`config.mk`:
```
export PLATFORM = asap7
export DESIGN_NAME = stg_fetch_flat
export DESIGN_NICKNAME = d
export VERILOG_FILES = /design/src/rtl/stg_fetch_if.sv /design/src/rtl/stg_fetch.sv /design/src/flat_wrapper.sv
export SDC_FILE = /design/constraint.sdc
export NUM_CORES = 1
export LEC_CHECK = 0
export ABC_AREA = 1
export BUFFER_PORTS_ARGS = -buffer_cell BUFx2_ASAP7_75t_R
export CORE_MARGIN = 1
export CORE_UTILIZATION = 52
export CORNER = BC
export DETAILED_ROUTE_END_ITERATION = 7
export GPL_ROUTABILITY_DRIVEN = 0
export PLACE_DENSITY = 0.77
export SYNTH_ARGS = -nofsm -noshare
export SYNTH_HDL_FRONTEND = slang
export SYNTH_SLANG_ARGS = --single-unit
```
`constraint.sdc`:
```
# times in ps, capacitances in fF
create_clock -name iw_clk -period 206 [get_ports iw_clk]
set_input_delay 41.2 -clock iw_clk [delete_from_list [all_inputs] [get_ports iw_clk]]
set_output_delay 41.2 -clock iw_clk [all_outputs]
set_load 0.5 [all_outputs]
```
`src/rtl/stg_fetch_if.sv`:
```
// Fetch-stage bus: hazard/branch controls in, instruction-memory port, IF/ID outputs.
// Master modport is the fetch stage; slave is the surrounding pipeline/memory.
interface stg_fetch_if #(
  parameter int unsigned P_ADDR_W  = 24,
  parameter int unsigned P_INSTR_W = 24
);
  logic                 iw_stall;
  logic                 iw_branch_taken;
  logic [P_ADDR_W-1:0]  iw_branch_pc;
  logic [P_ADDR_W-1:0]  ow_imem_addr;
  logic                 ow_imem_rd;
  logic [P_INSTR_W-1:0] iw_imem_data;
  logic [P_ADDR_W-1:0]  ow_ifid_pc;
  logic [P_INSTR_W-1:0] ow_ifid_instr;
  logic                 ow_ifid_valid;

  modport master (
    input  iw_stall, iw_branch_taken, iw_branch_pc, iw_imem_data,
    output ow_imem_addr, ow_imem_rd, ow_ifid_pc, ow_ifid_instr, ow_ifid_valid
  );

  modport slave (
    output iw_stall, iw_branch_taken, iw_branch_pc, iw_imem_data,
    input  ow_imem_addr, ow_imem_rd, ow_ifid_pc, ow_ifid_instr, ow_ifid_valid
  );
endinterface

```
`src/rtl/stg_fetch.sv`:
```
// Instruction-fetch stage with IF/ID register and one-entry skid buffer.
// Define FETCH_STATS_EN to add saturating stall-cycle and flush counters.
module stg_fetch #(
  parameter int unsigned         P_ADDR_W   = 24,
  parameter int unsigned         P_INSTR_W  = 24,
  parameter logic [P_ADDR_W-1:0] P_RESET_PC = '0
) (
  input  logic          iw_clk,
  input  logic          iw_rst,
  stg_fetch_if.master   bus
`ifdef FETCH_STATS_EN
  ,
  output logic [15:0]   ow_stall_cycles,
  output logic [15:0]   ow_flush_cnt
`endif
);

  logic [P_ADDR_W-1:0]  r_pc;
  logic [P_ADDR_W-1:0]  r_req_pc;
  logic                 r_req_valid;
  logic [P_ADDR_W-1:0]  r_skid_pc;
  logic [P_INSTR_W-1:0] r_skid_instr;
  logic                 r_skid_valid;
  logic [P_ADDR_W-1:0]  r_ifid_pc;
  logic [P_INSTR_W-1:0] r_ifid_instr;
  logic                 r_ifid_valid;
  logic                 w_issue;

  assign w_issue           = !iw_rst && !bus.iw_branch_taken && !bus.iw_stall;
  assign bus.ow_imem_rd    = w_issue;
  assign bus.ow_imem_addr  = r_pc;
  assign bus.ow_ifid_pc    = r_ifid_pc;
  assign bus.ow_ifid_instr = r_ifid_instr;
  assign bus.ow_ifid_valid = r_ifid_valid;

  always_ff @(posedge iw_clk) begin
    if (iw_rst) begin
      r_pc         <= P_RESET_PC;
      r_req_pc     <= '0;
      r_req_valid  <= 1'b0;
      r_skid_pc    <= '0;
      r_skid_instr <= '0;
      r_skid_valid <= 1'b0;
      r_ifid_pc    <= '0;
      r_ifid_instr <= '0;
      r_ifid_valid <= 1'b0;
    end else if (bus.iw_branch_taken) begin
      r_pc         <= bus.iw_branch_pc;
      r_req_valid  <= 1'b0;
      r_skid_valid <= 1'b0;
      r_ifid_valid <= 1'b0;
    end else if (bus.iw_stall) begin
      // Data for the last issued fetch arrives now; park it so it survives the stall.
      if (r_req_valid) begin
        r_skid_pc    <= r_req_pc;
        r_skid_instr <= bus.iw_imem_data;
        r_skid_valid <= 1'b1;
      end
      r_req_valid <= 1'b0;
    end else begin
      if (r_skid_valid) begin
        r_ifid_pc    <= r_skid_pc;
        r_ifid_instr <= r_skid_instr;
        r_ifid_valid <= 1'b1;
        r_skid_valid <= 1'b0;
      end else begin
        r_ifid_pc    <= r_req_pc;
        r_ifid_instr <= bus.iw_imem_data;
        r_ifid_valid <= r_req_valid;
      end
      r_req_pc    <= r_pc;
      r_req_valid <= 1'b1;
      r_pc        <= r_pc + P_ADDR_W'(1);
    end
  end

  a_skid_req_exclusive : assert property (@(posedge iw_clk) disable iff (iw_rst)
    !(r_skid_valid && r_req_valid));

`ifdef FETCH_STATS_EN
  logic [15:0] r_stall_cycles;
  logic [15:0] r_flush_cnt;

  always_ff @(posedge iw_clk) begin
    if (iw_rst) begin
      r_stall_cycles <= '0;
      r_flush_cnt    <= '0;
    end else if (bus.iw_branch_taken) begin
      if (r_flush_cnt != '1) r_flush_cnt <= r_flush_cnt + 16'd1;
    end else if (bus.iw_stall) begin
      if (r_stall_cycles != '1) r_stall_cycles <= r_stall_cycles + 16'd1;
    end
  end

  assign ow_stall_cycles = r_stall_cycles;
  assign ow_flush_cnt    = r_flush_cnt;
`endif

endmodule
```
`src/flat_wrapper.sv`:
```
// flat-port wrapper written by rule: the top's interface ports become plain ports
module stg_fetch_flat 
#(
  parameter int unsigned         P_ADDR_W   = 24,
  parameter int unsigned         P_INSTR_W  = 24,
  parameter logic [P_ADDR_W-1:0] P_RESET_PC = '0
)
  (iw_clk, iw_rst, bus_iw_stall, bus_iw_branch_taken, bus_iw_branch_pc, bus_iw_imem_data, bus_ow_imem_addr, bus_ow_imem_rd, bus_ow_ifid_pc, bus_ow_ifid_instr, bus_ow_ifid_valid);
  stg_fetch_if #(.P_ADDR_W(P_ADDR_W), .P_INSTR_W(P_INSTR_W)) bus_i ();
  input  logic iw_clk;
  input  logic iw_rst;
  input wire logic [$bits(bus_i.iw_stall)-1:0] bus_iw_stall;
  input wire logic [$bits(bus_i.iw_branch_taken)-1:0] bus_iw_branch_taken;
  input wire logic [$bits(bus_i.iw_branch_pc)-1:0] bus_iw_branch_pc;
  input wire logic [$bits(bus_i.iw_imem_data)-1:0] bus_iw_imem_data;
  output wire logic [$bits(bus_i.ow_imem_addr)-1:0] bus_ow_imem_addr;
  output wire logic [$bits(bus_i.ow_imem_rd)-1:0] bus_ow_imem_rd;
  output wire logic [$bits(bus_i.ow_ifid_pc)-1:0] bus_ow_ifid_pc;
  output wire logic [$bits(bus_i.ow_ifid_instr)-1:0] bus_ow_ifid_instr;
  output wire logic [$bits(bus_i.ow_ifid_valid)-1:0] bus_ow_ifid_valid;
  assign bus_i.iw_stall = bus_iw_stall;
  assign bus_i.iw_branch_taken = bus_iw_branch_taken;
  assign bus_i.iw_branch_pc = bus_iw_branch_pc;
  assign bus_i.iw_imem_data = bus_iw_imem_data;
  assign bus_ow_imem_addr = bus_i.ow_imem_addr;
  assign bus_ow_imem_rd = bus_i.ow_imem_rd;
  assign bus_ow_ifid_pc = bus_i.ow_ifid_pc;
  assign bus_ow_ifid_instr = bus_i.ow_ifid_instr;
  assign bus_ow_ifid_valid = bus_i.ow_ifid_valid;
  stg_fetch #(.P_ADDR_W(P_ADDR_W), .P_INSTR_W(P_INSTR_W), .P_RESET_PC(P_RESET_PC)) u_core (.iw_clk(iw_clk), .iw_rst(iw_rst), .bus(bus_i));
endmodule
```
==> results of run 1 <==
how the worst min path moves through the flow:
stage          slack (ps)                                      start  depth (start not counted)                                        end
3_5_place_dp           40   u_core.bus.ow_ifid_instr[3]$_SDFFE_PP0P_                          1   u_core.bus.ow_ifid_instr[3]$_SDFFE_PP0P_
5_1_grt                 1                       bus_iw_branch_pc[12]                          4   u_core.bus.ow_imem_addr[12]$_SDFFE_PP0P_
2_1_floorplan          39  u_core.bus.ow_ifid_instr[20]$_SDFFE_PP0P_                          1  u_core.bus.ow_ifid_instr[20]$_SDFFE_PP0P_
6_report                4                       bus_iw_branch_pc[12]                          4   u_core.bus.ow_imem_addr[12]$_SDFFE_PP0P_
3_3_place_gp           40  u_core.bus.ow_ifid_instr[21]$_SDFFE_PP0P_                          1  u_core.bus.ow_ifid_instr[21]$_SDFFE_PP0P_
4_1_cts              0.02                       bus_iw_imem_data[17]                          2       u_core.r_skid_instr[17]$_SDFFE_PP0P_
per-layer routing:
| metal | routed length (µm) | vias up | global-route usage |
|---|---|---|---|
| M1 | - | 2966 | - |
| M2 | 850 | 3894 | 0.225 |
| M3 | 896 | 382 | 0.168 |
| M4 | 183 | 89 | 0.0354 |
| M5 | 80 | 0 | 0.0289 |
| M6 | 0 | 0 | 0 |
| M7 | 0 | - | 0 |
critical path, cell delays in order (launching register included):
cell      delay (ps)
DFFHQNx1          44
BUFx3             20
INVx1             12
BUFx2             16
what timing repair did:
| action | CTS | global route |
|---|---|---|
| hold buffers | 15 | 14 |
| endpoints found under the setup margin | 0 | 0 |
| hold endpoints to repair | 15 | 14 |
sequential cells by signal (all words and copies together), names as in the netlist, 24 cells and up:
register / count
u_core.bus.ow_ifid_instr: 24
u_core.bus.ow_ifid_pc: 24
u_core.bus.ow_imem_addr: 24
u_core.r_req_pc: 24
u_core.r_skid_instr: 24
u_core.r_skid_pc: 24
through the flow:
stage | power, mW | instances | utilization | hold slack [ps]
finish | 2.72 | 1061 | 0.622 | 4.12
global route | 2.78 | 1061 | 0.622 | 1.22
CTS | 2.72 | 1047 | 0.616 | 0.0243
detailed placement | 1.53 | 1000 | 0.581 | 40.1
global placement | 1.52 | 1000 | 0.581 | 40.2
floorplan | 1.44 | 808 | - | 39.0
cell type report:
type	instances	area, µm²
fill	1041	75.8
inverter	128	5.70
multi-input combinational	473	53.1
timing repair buffer	177	13.7
clock inverter	7	0.612
tap	104	3.03
sequential	147	42.9
clock buffer	25	5.41
layout by cell type, fill, tap and decap left out:
cell and n:
BUFx6f 8, XOR2x2 1, BUFx10 16, NAND3x2 1, NAND2x2 3, INVx3 5, AO32x1 1, NOR2x1 30
NOR2x2 4, DFFHQNx2 1, BUFx3 15, OR4x1 2, AOI22x1 5, AND2x2 38, BUFx4 1, OA21x2 35
NAND2x1 139, INVx1 122, NOR3x1 2, AOI221x1 25, AND3x1 4, DFFHQNx1 146, AOI211x1 25, AO21x1 5
INVx6 1, OR2x2 3, BUFx24 2, AOI21x1 33, BUFx2 154, INVx5 2, INVx2 5, BUFx4f 2
AO22x1 14, BUFx12 4, OA211x2 95, OAI21x1 1, NAND3x1 7
power groups by stage:
stage                     clock, mW  sequential, mW  combinational [mW]
after floorplan                   0            1.21               0.228
after global placement            0            1.21               0.310
after detailed placement          0            1.21               0.312
after CTS                      1.22            1.18               0.319
after global routing           1.25            1.18               0.341
final                          1.21            1.18               0.323
cells by family after synthesis:
logic type | after synthesis | share of synthesized area
AOI/OAI and AO/OA | 239 | 0.294
xor gates and xnor gates | 1 | 0.00151
buffers and inverters | 188 | 0.0973
DFF | 147 | 0.404
and+or+nand+nor | 233 | 0.204
==> qor.csv, run 1 <==
stage,metric,value,unit
power_and_ir_drop,Leakage,73.0,nW
synthesis,Mapped Area,106,µm²
cts,postcts setup bufs,0,
drt,total number of vias,7331,
synthesis,top-count cell post-synth,DFFHQNx1,
sta,final hold violation count,0,
sta,unrepaired setup endpoints after global routing,false,
setup_path,Worst Path Max Fanout,3,
sta,fmax,5110,MHz
synthesis,synth unique cells,29,
synthesis,YS warnings,1,
synthesis,syn avg cell area,0.131,µm²
sta,fin crit period,196,ps
synthesis,register bit count reported by yosys,147,
synthesis,Synth area leader,DFFHQNx1,
sta,worst rel slew slack,0.658,
drt,DR vias/cell,6.91,
floorplanning,row cnt,52,
placed_design,placed inst area,116,µm²
power_and_ir_drop,maximum vdd ir drop,0.00787,V
floorplanning,die area,265,µm²
setup_path,Worst setup EP type,output pin,
power_and_ir_drop,clock share of power,0.446,
sta,"Slew Viols, Final",0,
setup_path,WS Path Type,register to output pin,
global_routing,number of global-route vias before repair,6895,
placed_design,HPWL Detailed,1.42,mm
drt,Residual DRC,0,
flow_run,max-cap violation count,0,
floorplanning,Initial Utilization,0.531,
synthesis,Synth async-reset ratio,0,
sta,setup tns final,0,ps
power_and_ir_drop,Net Sw Frac,0.240,
power_and_ir_drop,Comb power frac,0.119,
drt,DR iter-0 viols,180,
global_routing,first-pass GRT wire length,3.24,mm
cts,CTS tree,built,
cts,clock transition at the registers of the reported paths,13,ps
cts,CTS root buffer,BUFx4,
cts,clk buf depth,2,
sta,Worst Max-Slew Pin Slew,110,ps
global_routing,total grt overflow,0,
setup_path,reg2reg path depth,6,
global_routing,largest net degree at the start of global routing,57,
sta,final clock period utilization by the worst path,0.950,
floorplanning,die width,16.3,µm
worst_hold_path,worst min path class,input pin to register,
setup_path,CP required,165,ps
synthesis,top cells by instance count after synthesis,"DFFHQNx1, NAND2x1, INVx1, OA211x2, BUFx2",
placed_design,IO Port Bufs,125,
cts,clock tree sinks,147,
cts,H-tree depth,4,
global_routing,gr usage total,0.0931,
floorplanning,die height,16.3,µm
cts,worst-skew pair later-pin latency,62,ps
drt,Initial DRT Pass Iterations,4,
power_and_ir_drop,NetSw,0.652,mW
setup_path,critical path launch point type,register,
sta,final setup margin,10.2,ps
sta,Layout Skew,3.91,ps
cts,cts bufs inserted,17,
synthesis,"Seq/Total Area, Yosys",0.404,
setup_path,Arrival @ worst endpoint,155,ps
drt,final antenna-violating net count,0,
synthesis,net count after synthesis,860,
cts,post-CTS sizing,0,
sta,final setup vio count,0,
synthesis,Mapped Cells,808,
synthesis,Synth area leaders,"DFFHQNx1, NAND2x1, OA211x2",
layout,area delta synth->final,17.1,%
floorplanning,I/O pin cnt,126,
layout,fin nets,996,
layout,Final Cell Area,124,µm²
setup_path,crit path to,bus_ow_imem_addr[0],
power_and_ir_drop,PwrDens,21800,mW/mm²
power_and_ir_drop,cell internal pwr,2.06,mW
power_and_ir_drop,sequential share of power,0.435,
layout,share of cells above drive strength 1,0.414,
drt,Routed WL,2.01,mm
synthesis,top_reg_cell synth,DFFHQNx1,
layout,Antenna Cells,0,
drt,WL per Instance,1.90,µm
status,outcome,completed,
setup_path,FF-to-FF End,u_core.bus.ow_imem_addr[17]$_SDFFE_PP0P_,
synthesis,Synth top area share,0.404,
setup_path,r2r setup slk,19,ps
floorplanning,core area,200,µm²
setup_path,worst setup path startpoint,u_core.bus.ow_imem_addr[0]$_SDFFE_PP0P_,
placed_design,DP Worst Slack,19.4,ps
setup_path,reg2reg start,u_core.bus.ow_imem_addr[1]$_SDFFE_PP0P_,
Note: power is estimated with default switching activity, not from simulation.
==> run 2: changes to the inputs <==
--- a/config.mk
+++ b/config.mk
@@ -12,7 +12,7 @@
 export CORNER = BC
 export DETAILED_ROUTE_END_ITERATION = 7
 export GPL_ROUTABILITY_DRIVEN = 0
-export PLACE_DENSITY = 0.77
+export PLACE_DENSITY = 0.8
 export SYNTH_ARGS = -nofsm -noshare
 export SYNTH_HDL_FRONTEND = slang
 export SYNTH_SLANG_ARGS = --single-unit
==> constraint.sdc (replaced) <==
# times in ps, capacitances in fF
create_clock -name iw_clk -period 170 [get_ports iw_clk]
set_input_delay 34 -clock iw_clk [delete_from_list [all_inputs] [get_ports iw_clk]]
set_output_delay 34 -clock iw_clk [all_outputs]
set_load 0.5 [all_outputs]
==> run 2 against run 1 <==
Effect of this change:
- the run now ends with setup timing unresolved
- routed wire length grew 12%
- sequential share of layout area shrank 2.7 points
- sequential cell count unchanged
- clock-buffer cell count down 2
- critical path depth up 5
- die area stayed put
- cell count rose by 9.5%
- cell area increased by 8.5%
- clock power grew 16%
==> qor.csv, run 2 (synthesis gave the netlist of run 1 again) <==
stage,metric,value,unit,change
power_and_ir_drop,maximum vdd ir drop,0.00955,V,was 0.00787 V
floorplanning,die area,265,µm²,unchanged
layout,"commonest non-fill, non-tap cells in the layout","BUFx2, DFFHQNx1, NAND2x1",,unchanged
cts,worst-skew pair later-pin latency,62,ps,about the same
setup_path,critical path launch point type,register,,unchanged
placed_design,placed inst area,120,µm²,was 116 µm²
layout,fin nets,1098,,was 996
power_and_ir_drop,PwrDens,24500,mW/mm²,was 21800 mW/mm²
setup_path,Worst Path Max Fanout,5,,was 3
sta,Layout Skew,3.95,ps,was 3.91 ps
sta,final clock period utilization by the worst path,1.05,,
drt,Initial DRT Pass Iterations,4,,unchanged
placed_design,DP Worst Slack,1.01,ps,was 19.4 ps
sta,final hold violation count,0,,unchanged
drt,DR vias/cell,6.92,,was 6.91
status,outcome,"finished, violations left",,was completed
setup_path,r2r setup slk,-8,ps,was 19 ps
layout,Final Cell Area,135,µm²,was 124 µm²
worst_hold_path,WHS Path Cells,4,,unchanged
drt,M4 Wirelength,231,µm,was 183 µm
drt,final antenna-violating net count,0,,unchanged
sta,final setup vio count,13,,was 0
cts,H-tree depth,4,,unchanged
sta,final setup margin,-8.35,ps,was 10.2 ps
layout,"commonest non-fill, non-tap cell in the layout",BUFx2,,unchanged
setup_path,reg2reg path depth,8,,was 6
drt,Residual DRC,0,,unchanged
cts,clock tree sinks,147,,unchanged
placed_design,HPWL Detailed,1.53,mm,was 1.42 mm
power_and_ir_drop,Leakage,85.1,nW,was 73.0 nW
power_and_ir_drop,Power Total,3.30,mW,was 2.72 mW
layout,area delta synth->final,27.0,%,was 17.1%
floorplanning,die height,16.3,µm,unchanged
floorplanning,core area,200,µm²,unchanged
sta,unrepaired setup endpoints after global routing,true,,was false
setup_path,WS Path Type,register to register,,was register to output pin
setup_path,Worst setup EP type,register,,was output pin
sta,worst rel slew slack,0.753,,was 0.658
setup_path,worst setup path startpoint,u_core.bus.ow_imem_addr[0]$_SDFFE_PP0P_,,unchanged
cts,clk buf depth,2,,unchanged
floorplanning,die width,16.3,µm,unchanged
worst_hold_path,worst hold start,bus_iw_branch_pc[7],,was bus_iw_branch_pc[12]
setup_path,Arrival @ worst endpoint,226,ps,was 155 ps
setup_path,reg2reg start,u_core.bus.ow_imem_addr[0]$_SDFFE_PP0P_,,was u_core.bus.ow_imem_addr[1]$_SDFFE_PP0P_
sta,fin crit period,178,ps,
sta,fmax,5610,MHz,
cts,CTS tree,built,,unchanged
global_routing,total grt overflow,0,,unchanged
drt,total number of vias,8043,,was 7331
drt,Routed M3 length,1.06,mm,was 896 µm
sta,"Slew Viols, Final",0,,unchanged
drt,M2 WL,885,µm,was 850 µm
setup_path,FF-to-FF End,u_core.bus.ow_imem_addr[8]$_SDFFE_PP0P_,,was u_core.bus.ow_imem_addr[17]$_SDFFE_PP0P_
worst_hold_path,worst min path class,input pin to register,,unchanged
global_routing,largest net degree at the start of global routing,52,,was 57
global_routing,number of global-route vias before repair,7315,,was 6895
layout,Antenna Cells,0,,unchanged
layout,share of cells above drive strength 1,0.492,,was 0.414
global_routing,gr usage total,0.101,,was 0.0931
global_routing,first-pass GRT wire length,3.50,mm,was 3.24 mm
floorplanning,Initial Utilization,0.531,,unchanged
placed_design,IO Port Bufs,125,,unchanged
cts,cts bufs inserted,17,,unchanged
floorplanning,row cnt,52,,unchanged
status,failing checks,setup timing,,
drt,DR iter-0 viols,232,,was 180
layout,final core utilization,0.674,,was 0.622
drt,WL per Instance,1.93,µm,was 1.90 µm
flow_run,max-cap violation count,0,,unchanged
cts,CTS root buffer,BUFx4,,unchanged
sta,Worst Max-Slew Pin Slew,79.0,ps,was 110 ps
drt,Routed WL,2.25,mm,was 2.01 mm
floorplanning,I/O pin cnt,126,,unchanged
sta,setup tns final,-39.7,ps,was 0 ps
setup_path,CP required,218,ps,was 165 ps
worst_hold_path,Worst Hold Path EP,u_core.bus.ow_imem_addr[7]$_SDFFE_PP0P_,,was u_core.bus.ow_imem_addr[12]$_SDFFE_PP0P_
cts,clock transition at the registers of the reported paths,12,ps,was 13 ps
run 2: cell count changes in the layout (fill, tap and decap cells not counted), sizes merged:
cell,change
NOR2,+1
BUF,+99
INV,+1
run 2: layout make-up:
type	count	area, µm²
repair buffers	278	23.6
flip-flops and latches	147	42.9
fillers	900	65.2
clock inverters	8	0.714
clock buffers	23	4.94
well taps	104	3.03
inverters	128	6.05
multi-input cells	474	53.7
run 2: per-stage QoR:
step | hold slack, ps | instances
after floorplan | 37.7 | 808
after global placement | 40.3 | 1030
after detailed placement | 40.0 | 1030
after CTS | 0.0795 | 1135
after global routing | 0.139 | 1162
final | 1.35 | 1162
run 2: power by group:
part	internal [mW]	switching, mW
registers	1.39	0.0407
clock network	0.848	0.549
logic	0.252	0.228
total	2.49	0.818
run 2: worst max-delay path, cell delays in order, from the launching register on:
cell      delay [ps]
DFFHQNx2          44
BUFx3             17
NOR2x2             9
NAND2x2           17
BUFx6f            18
NOR2x2            10
BUFx6f            15
OA211x2           22
AOI21x1            9
run 2: timing repair:
item | in CTS | in global routing
pin swaps | 1 | 12
setup buffers | 32 | 23
hold buffers | 44 | 3
resized for setup | 30 | 24
endpoints found under the hold margin | 40 | 3
cloned | 0 | 1
setup endpoints to repair | 24 | 38
run 2: worst max-delay path by stage:
stage               slack, ps                                        to  depth (start not counted)
finish                     -8   u_core.bus.ow_imem_addr[8]$_SDFFE_PP0P_                          8
global placement            3          u_core.r_req_pc[18]$_SDFFE_PP0P_                          6
floorplan                -0.3  u_core.bus.ow_imem_addr[13]$_SDFFE_PP0P_                          6
global route              -12   u_core.bus.ow_imem_addr[8]$_SDFFE_PP0P_                          8
detailed placement          1  u_core.bus.ow_imem_addr[11]$_SDFFE_PP0P_                          7
CTS                        -9                       bus_ow_imem_addr[0]                          3
run 2: layer usage:
metal | global-route usage | part of all wire | vias to the layer above
M1 | - | - | 3169
M2 | 0.244 | 0.39 | 4280
M3 | 0.190 | 0.47 | 506
M4 | 0.0292 | 0.10 | 88
M5 | 0.0298 | 0.030 | 0
M6 | 0 | 0 | 0
M7 | 0 | 0 | -
==> run 3: changes to the inputs <==
--- a/config.mk
+++ b/config.mk
@@ -7,12 +7,14 @@
 export LEC_CHECK = 0
 export ABC_AREA = 1
 export BUFFER_PORTS_ARGS = -buffer_cell BUFx2_ASAP7_75t_R
-export CORE_MARGIN = 1
+export CORE_MARGIN = 0.5
 export CORE_UTILIZATION = 52
 export CORNER = BC
+export CTS_BUF_LIST = BUFx4_ASAP7_75t_R BUFx8_ASAP7_75t_R
 export DETAILED_ROUTE_END_ITERATION = 7
 export GPL_ROUTABILITY_DRIVEN = 0
 export PLACE_DENSITY = 0.8
+export REMOVE_ABC_BUFFERS = 1
 export SYNTH_ARGS = -nofsm -noshare
 export SYNTH_HDL_FRONTEND = slang
 export SYNTH_SLANG_ARGS = --single-unit
==> run 3 against run 2 <==
Effect of this change:
- the flow still finishes with violations (setup timing)
- register-to-register slack improved by 5 ps
- cell area decreased by 2.2%
- first-iteration DRC count decreased by 33%
- hold slack improved by 0.80 ps
- critical endpoint is now bus_ow_imem_addr[0]
- largest power group unchanged
==> qor.csv, run 3 (synthesis gave the netlist of run 1 again) <==
stage,metric,value,unit,change
status,outcome,"finished, violations left",,unchanged
status,failing checks,setup timing,,unchanged
floorplanning,die height,15.3,µm,was 16.3 µm
setup_path,worst setup path startpoint,u_core.bus.ow_imem_addr[0]$_SDFFE_PP0P_,,unchanged
power_and_ir_drop,sequential share of power,0.481,,was 0.432
power_and_ir_drop,Leakage,82.1,nW,was 85.1 nW
sta,Hold Slack,2.15,ps,was 1.35 ps
placed_design,IO Port Bufs,125,,unchanged
sta,final hold violation count,0,,unchanged
floorplanning,I/O pin cnt,126,,unchanged
power_and_ir_drop,maximum vdd ir drop,0.00731,V,was 0.00955 V
sta,fmax,5710,MHz,was 5610 MHz
layout,final std cells w/o fill,1150,,was 1162
sta,final setup margin,-5.14,ps,was -8.35 ps
layout,fin nets,1087,,was 1098
cts,worst-skew pair later-pin latency,58,ps,was 62 ps
worst_hold_path,worst min path class,input pin to register,,unchanged
setup_path,reg2reg start,u_core.bus.ow_imem_addr[1]$_SDFFE_PP0P_,,was u_core.bus.ow_imem_addr[0]$_SDFFE_PP0P_
floorplanning,Initial Utilization,0.533,,was 0.531
drt,DR iter-0 viols,156,,was 232
sta,fin crit period,175,ps,was 178 ps
drt,WL per Instance,1.80,µm,was 1.93 µm
floorplanning,row cnt,52,,unchanged
cts,CTS root buffer,BUFx4,,unchanged
sta,setup tns final,-16.9,ps,was -39.7 ps
power_and_ir_drop,Comb power frac,0.156,,was 0.146
flow_run,max-cap violation count,0,,unchanged
global_routing,first-pass GRT wire length,3.32,mm,was 3.50 mm
global_routing,number of global-route vias before repair,7155,,was 7315
setup_path,CP required,136,ps,was 218 ps
global_routing,total grt overflow,0,,unchanged
cts,clk buf depth,2,,unchanged
placed_design,HPWL Detailed,1.44,mm,was 1.53 mm
layout,final core utilization,0.662,,was 0.674
setup_path,WS Path Type,register to output pin,,was register to register
setup_path,Arrival @ worst endpoint,141,ps,was 226 ps
setup_path,critical path launch point type,register,,unchanged
layout,area delta synth->final,24.3,%,was 27.0%
floorplanning,die area,234,µm²,was 265 µm²
drt,Routed M3 length,1.03,mm,was 1.06 mm
cts,cts bufs inserted,17,,unchanged
sta,final setup vio count,7,,was 13
power_and_ir_drop,cell internal pwr,2.20,mW,was 2.49 mW
drt,Max Used Layer,M5,,unchanged
drt,total number of vias,7734,,was 8043
layout,"commonest non-fill, non-tap cell in the layout",BUFx2,,unchanged
drt,final antenna-violating net count,0,,unchanged
placed_design,Placed Cells,1038,,was 1030
power_and_ir_drop,Net Sw Frac,0.257,,was 0.248
layout,Antenna Cells,0,,unchanged
drt,Routed WL,2.07,mm,was 2.25 mm
layout,"commonest non-fill, non-tap cells in the layout","BUFx2, DFFHQNx1, NAND2x1",,unchanged
floorplanning,core area,199,µm²,was 200 µm²
sta,worst rel slew slack,0.784,,was 0.753
sta,Worst Max-Slew Pin Slew,69.2,ps,was 79.0 ps
power_and_ir_drop,PwrDens,22400,mW/mm²,was 24500 mW/mm²
cts,clock transition at the registers of the reported paths,14,ps,was 12 ps
power_and_ir_drop,clock share of power,0.362,,was 0.423
sta,final clock period utilization by the worst path,1.03,,was 1.05
sta,unrepaired setup endpoints after global routing,true,,unchanged
global_routing,largest net degree at the start of global routing,44,,was 52
worst_hold_path,worst hold start,bus_iw_branch_pc[23],,was bus_iw_branch_pc[7]
drt,Residual DRC,0,,unchanged
drt,M2 WL,811,µm,was 885 µm
power_and_ir_drop,NetSw,0.759,mW,was 0.818 mW
setup_path,Worst setup EP type,output pin,,was register
global_routing,gr usage total,0.110,,was 0.101
sta,Layout Skew,4.00,ps,was 3.95 ps
setup_path,Worst Path Max Fanout,3,,was 5
layout,share of cells above drive strength 1,0.484,,was 0.492
sta,"Slew Viols, Final",0,,unchanged
cts,clock tree sinks,147,,unchanged
floorplanning,die width,15.3,µm,was 16.3 µm
drt,Initial DRT Pass Iterations,4,,unchanged
drt,DR vias/cell,6.73,,was 6.92
cts,CTS tree,built,,unchanged
drt,M4 Wirelength,170,µm,was 231 µm
cts,H-tree depth,4,,unchanged
==> run 3: cell count changes in the layout (fill, tap and decap cells not counted), moves of 3 or more <==
cell    change
BUFx8      +19
BUFx10     -16
BUFx2      -10
BUFx3       +4
BUFx6f      -4
BUFx24      -3
==> run 3: cell type report <==
| type | instances | area (µm²) |
|---|---|---|
| inverter | 128 | 6.05 |
| sequential | 147 | 42.9 |
| fill | 969 | 67.4 |
| timing repair buffer | 267 | 22.2 |
| clock buffer | 22 | 3.63 |
| multi-input combinational | 474 | 53.6 |
| clock inverter | 8 | 0.656 |
| tap | 104 | 3.03 |
==> run 3: stage by stage <==
step,worst slack (ps),area [µm²],total power [mW]
2_1_floorplan,-249,102,1.72
3_3_place_gp,-0.0983,120,1.87
3_5_place_dp,-2.12,120,1.87
4_1_cts,-8.02,129,2.95
5_1_grt,-10.9,132,3.03
6_report,-5.14,132,2.96
==> run 3: power by group through the flow <==
| stage | clock network [mW] | registers, mW | logic [mW] |
|---|---|---|---|
| after floorplan | 0 | 1.47 | 0.256 |
| after global placement | 0 | 1.47 | 0.399 |
| after detailed placement | 0 | 1.47 | 0.402 |
| after CTS | 1.08 | 1.42 | 0.443 |
| after global routing | 1.12 | 1.43 | 0.487 |
| final | 1.07 | 1.42 | 0.463 |
==> run 3: timing repair <==
action,CTS,global route
setup buffers,27,25
cloned,0,1
hold endpoints to repair,29,2
hold buffers,30,2
gates resized for setup,20,18
setup endpoints to repair,25,34
pin swaps,3,7
==> run 3: routing by layer <==
layer,vias up,global-route usage
M1,3145,-
M2,4127,0.264
M3,385,0.218
M4,77,0.0245
M5,0,0.0302
M6,0,0
M7,-,0
==> run 3: final timing paths <==
kind / to / slack, ps / cells past startpoint
worst max-delay path: bus_ow_imem_addr[0] / -5 / 3
worst min-delay path: u_core.bus.ow_imem_addr[23]$_SDFFE_PP0P_ / 2 / 4
worst max register to register: u_core.bus.ow_imem_addr[19]$_SDFFE_PP0P_ / -4 / 7
worst min register to register: u_core.bus.ow_ifid_instr[17]$_SDFFE_PP0P_ / 40 / 1
==> run 3: worst max-delay path: stages (launching register included) <==
cell and delay [ps]:
DFFHQNx1 45, BUFx3 20, INVx3 6, BUFx3 11
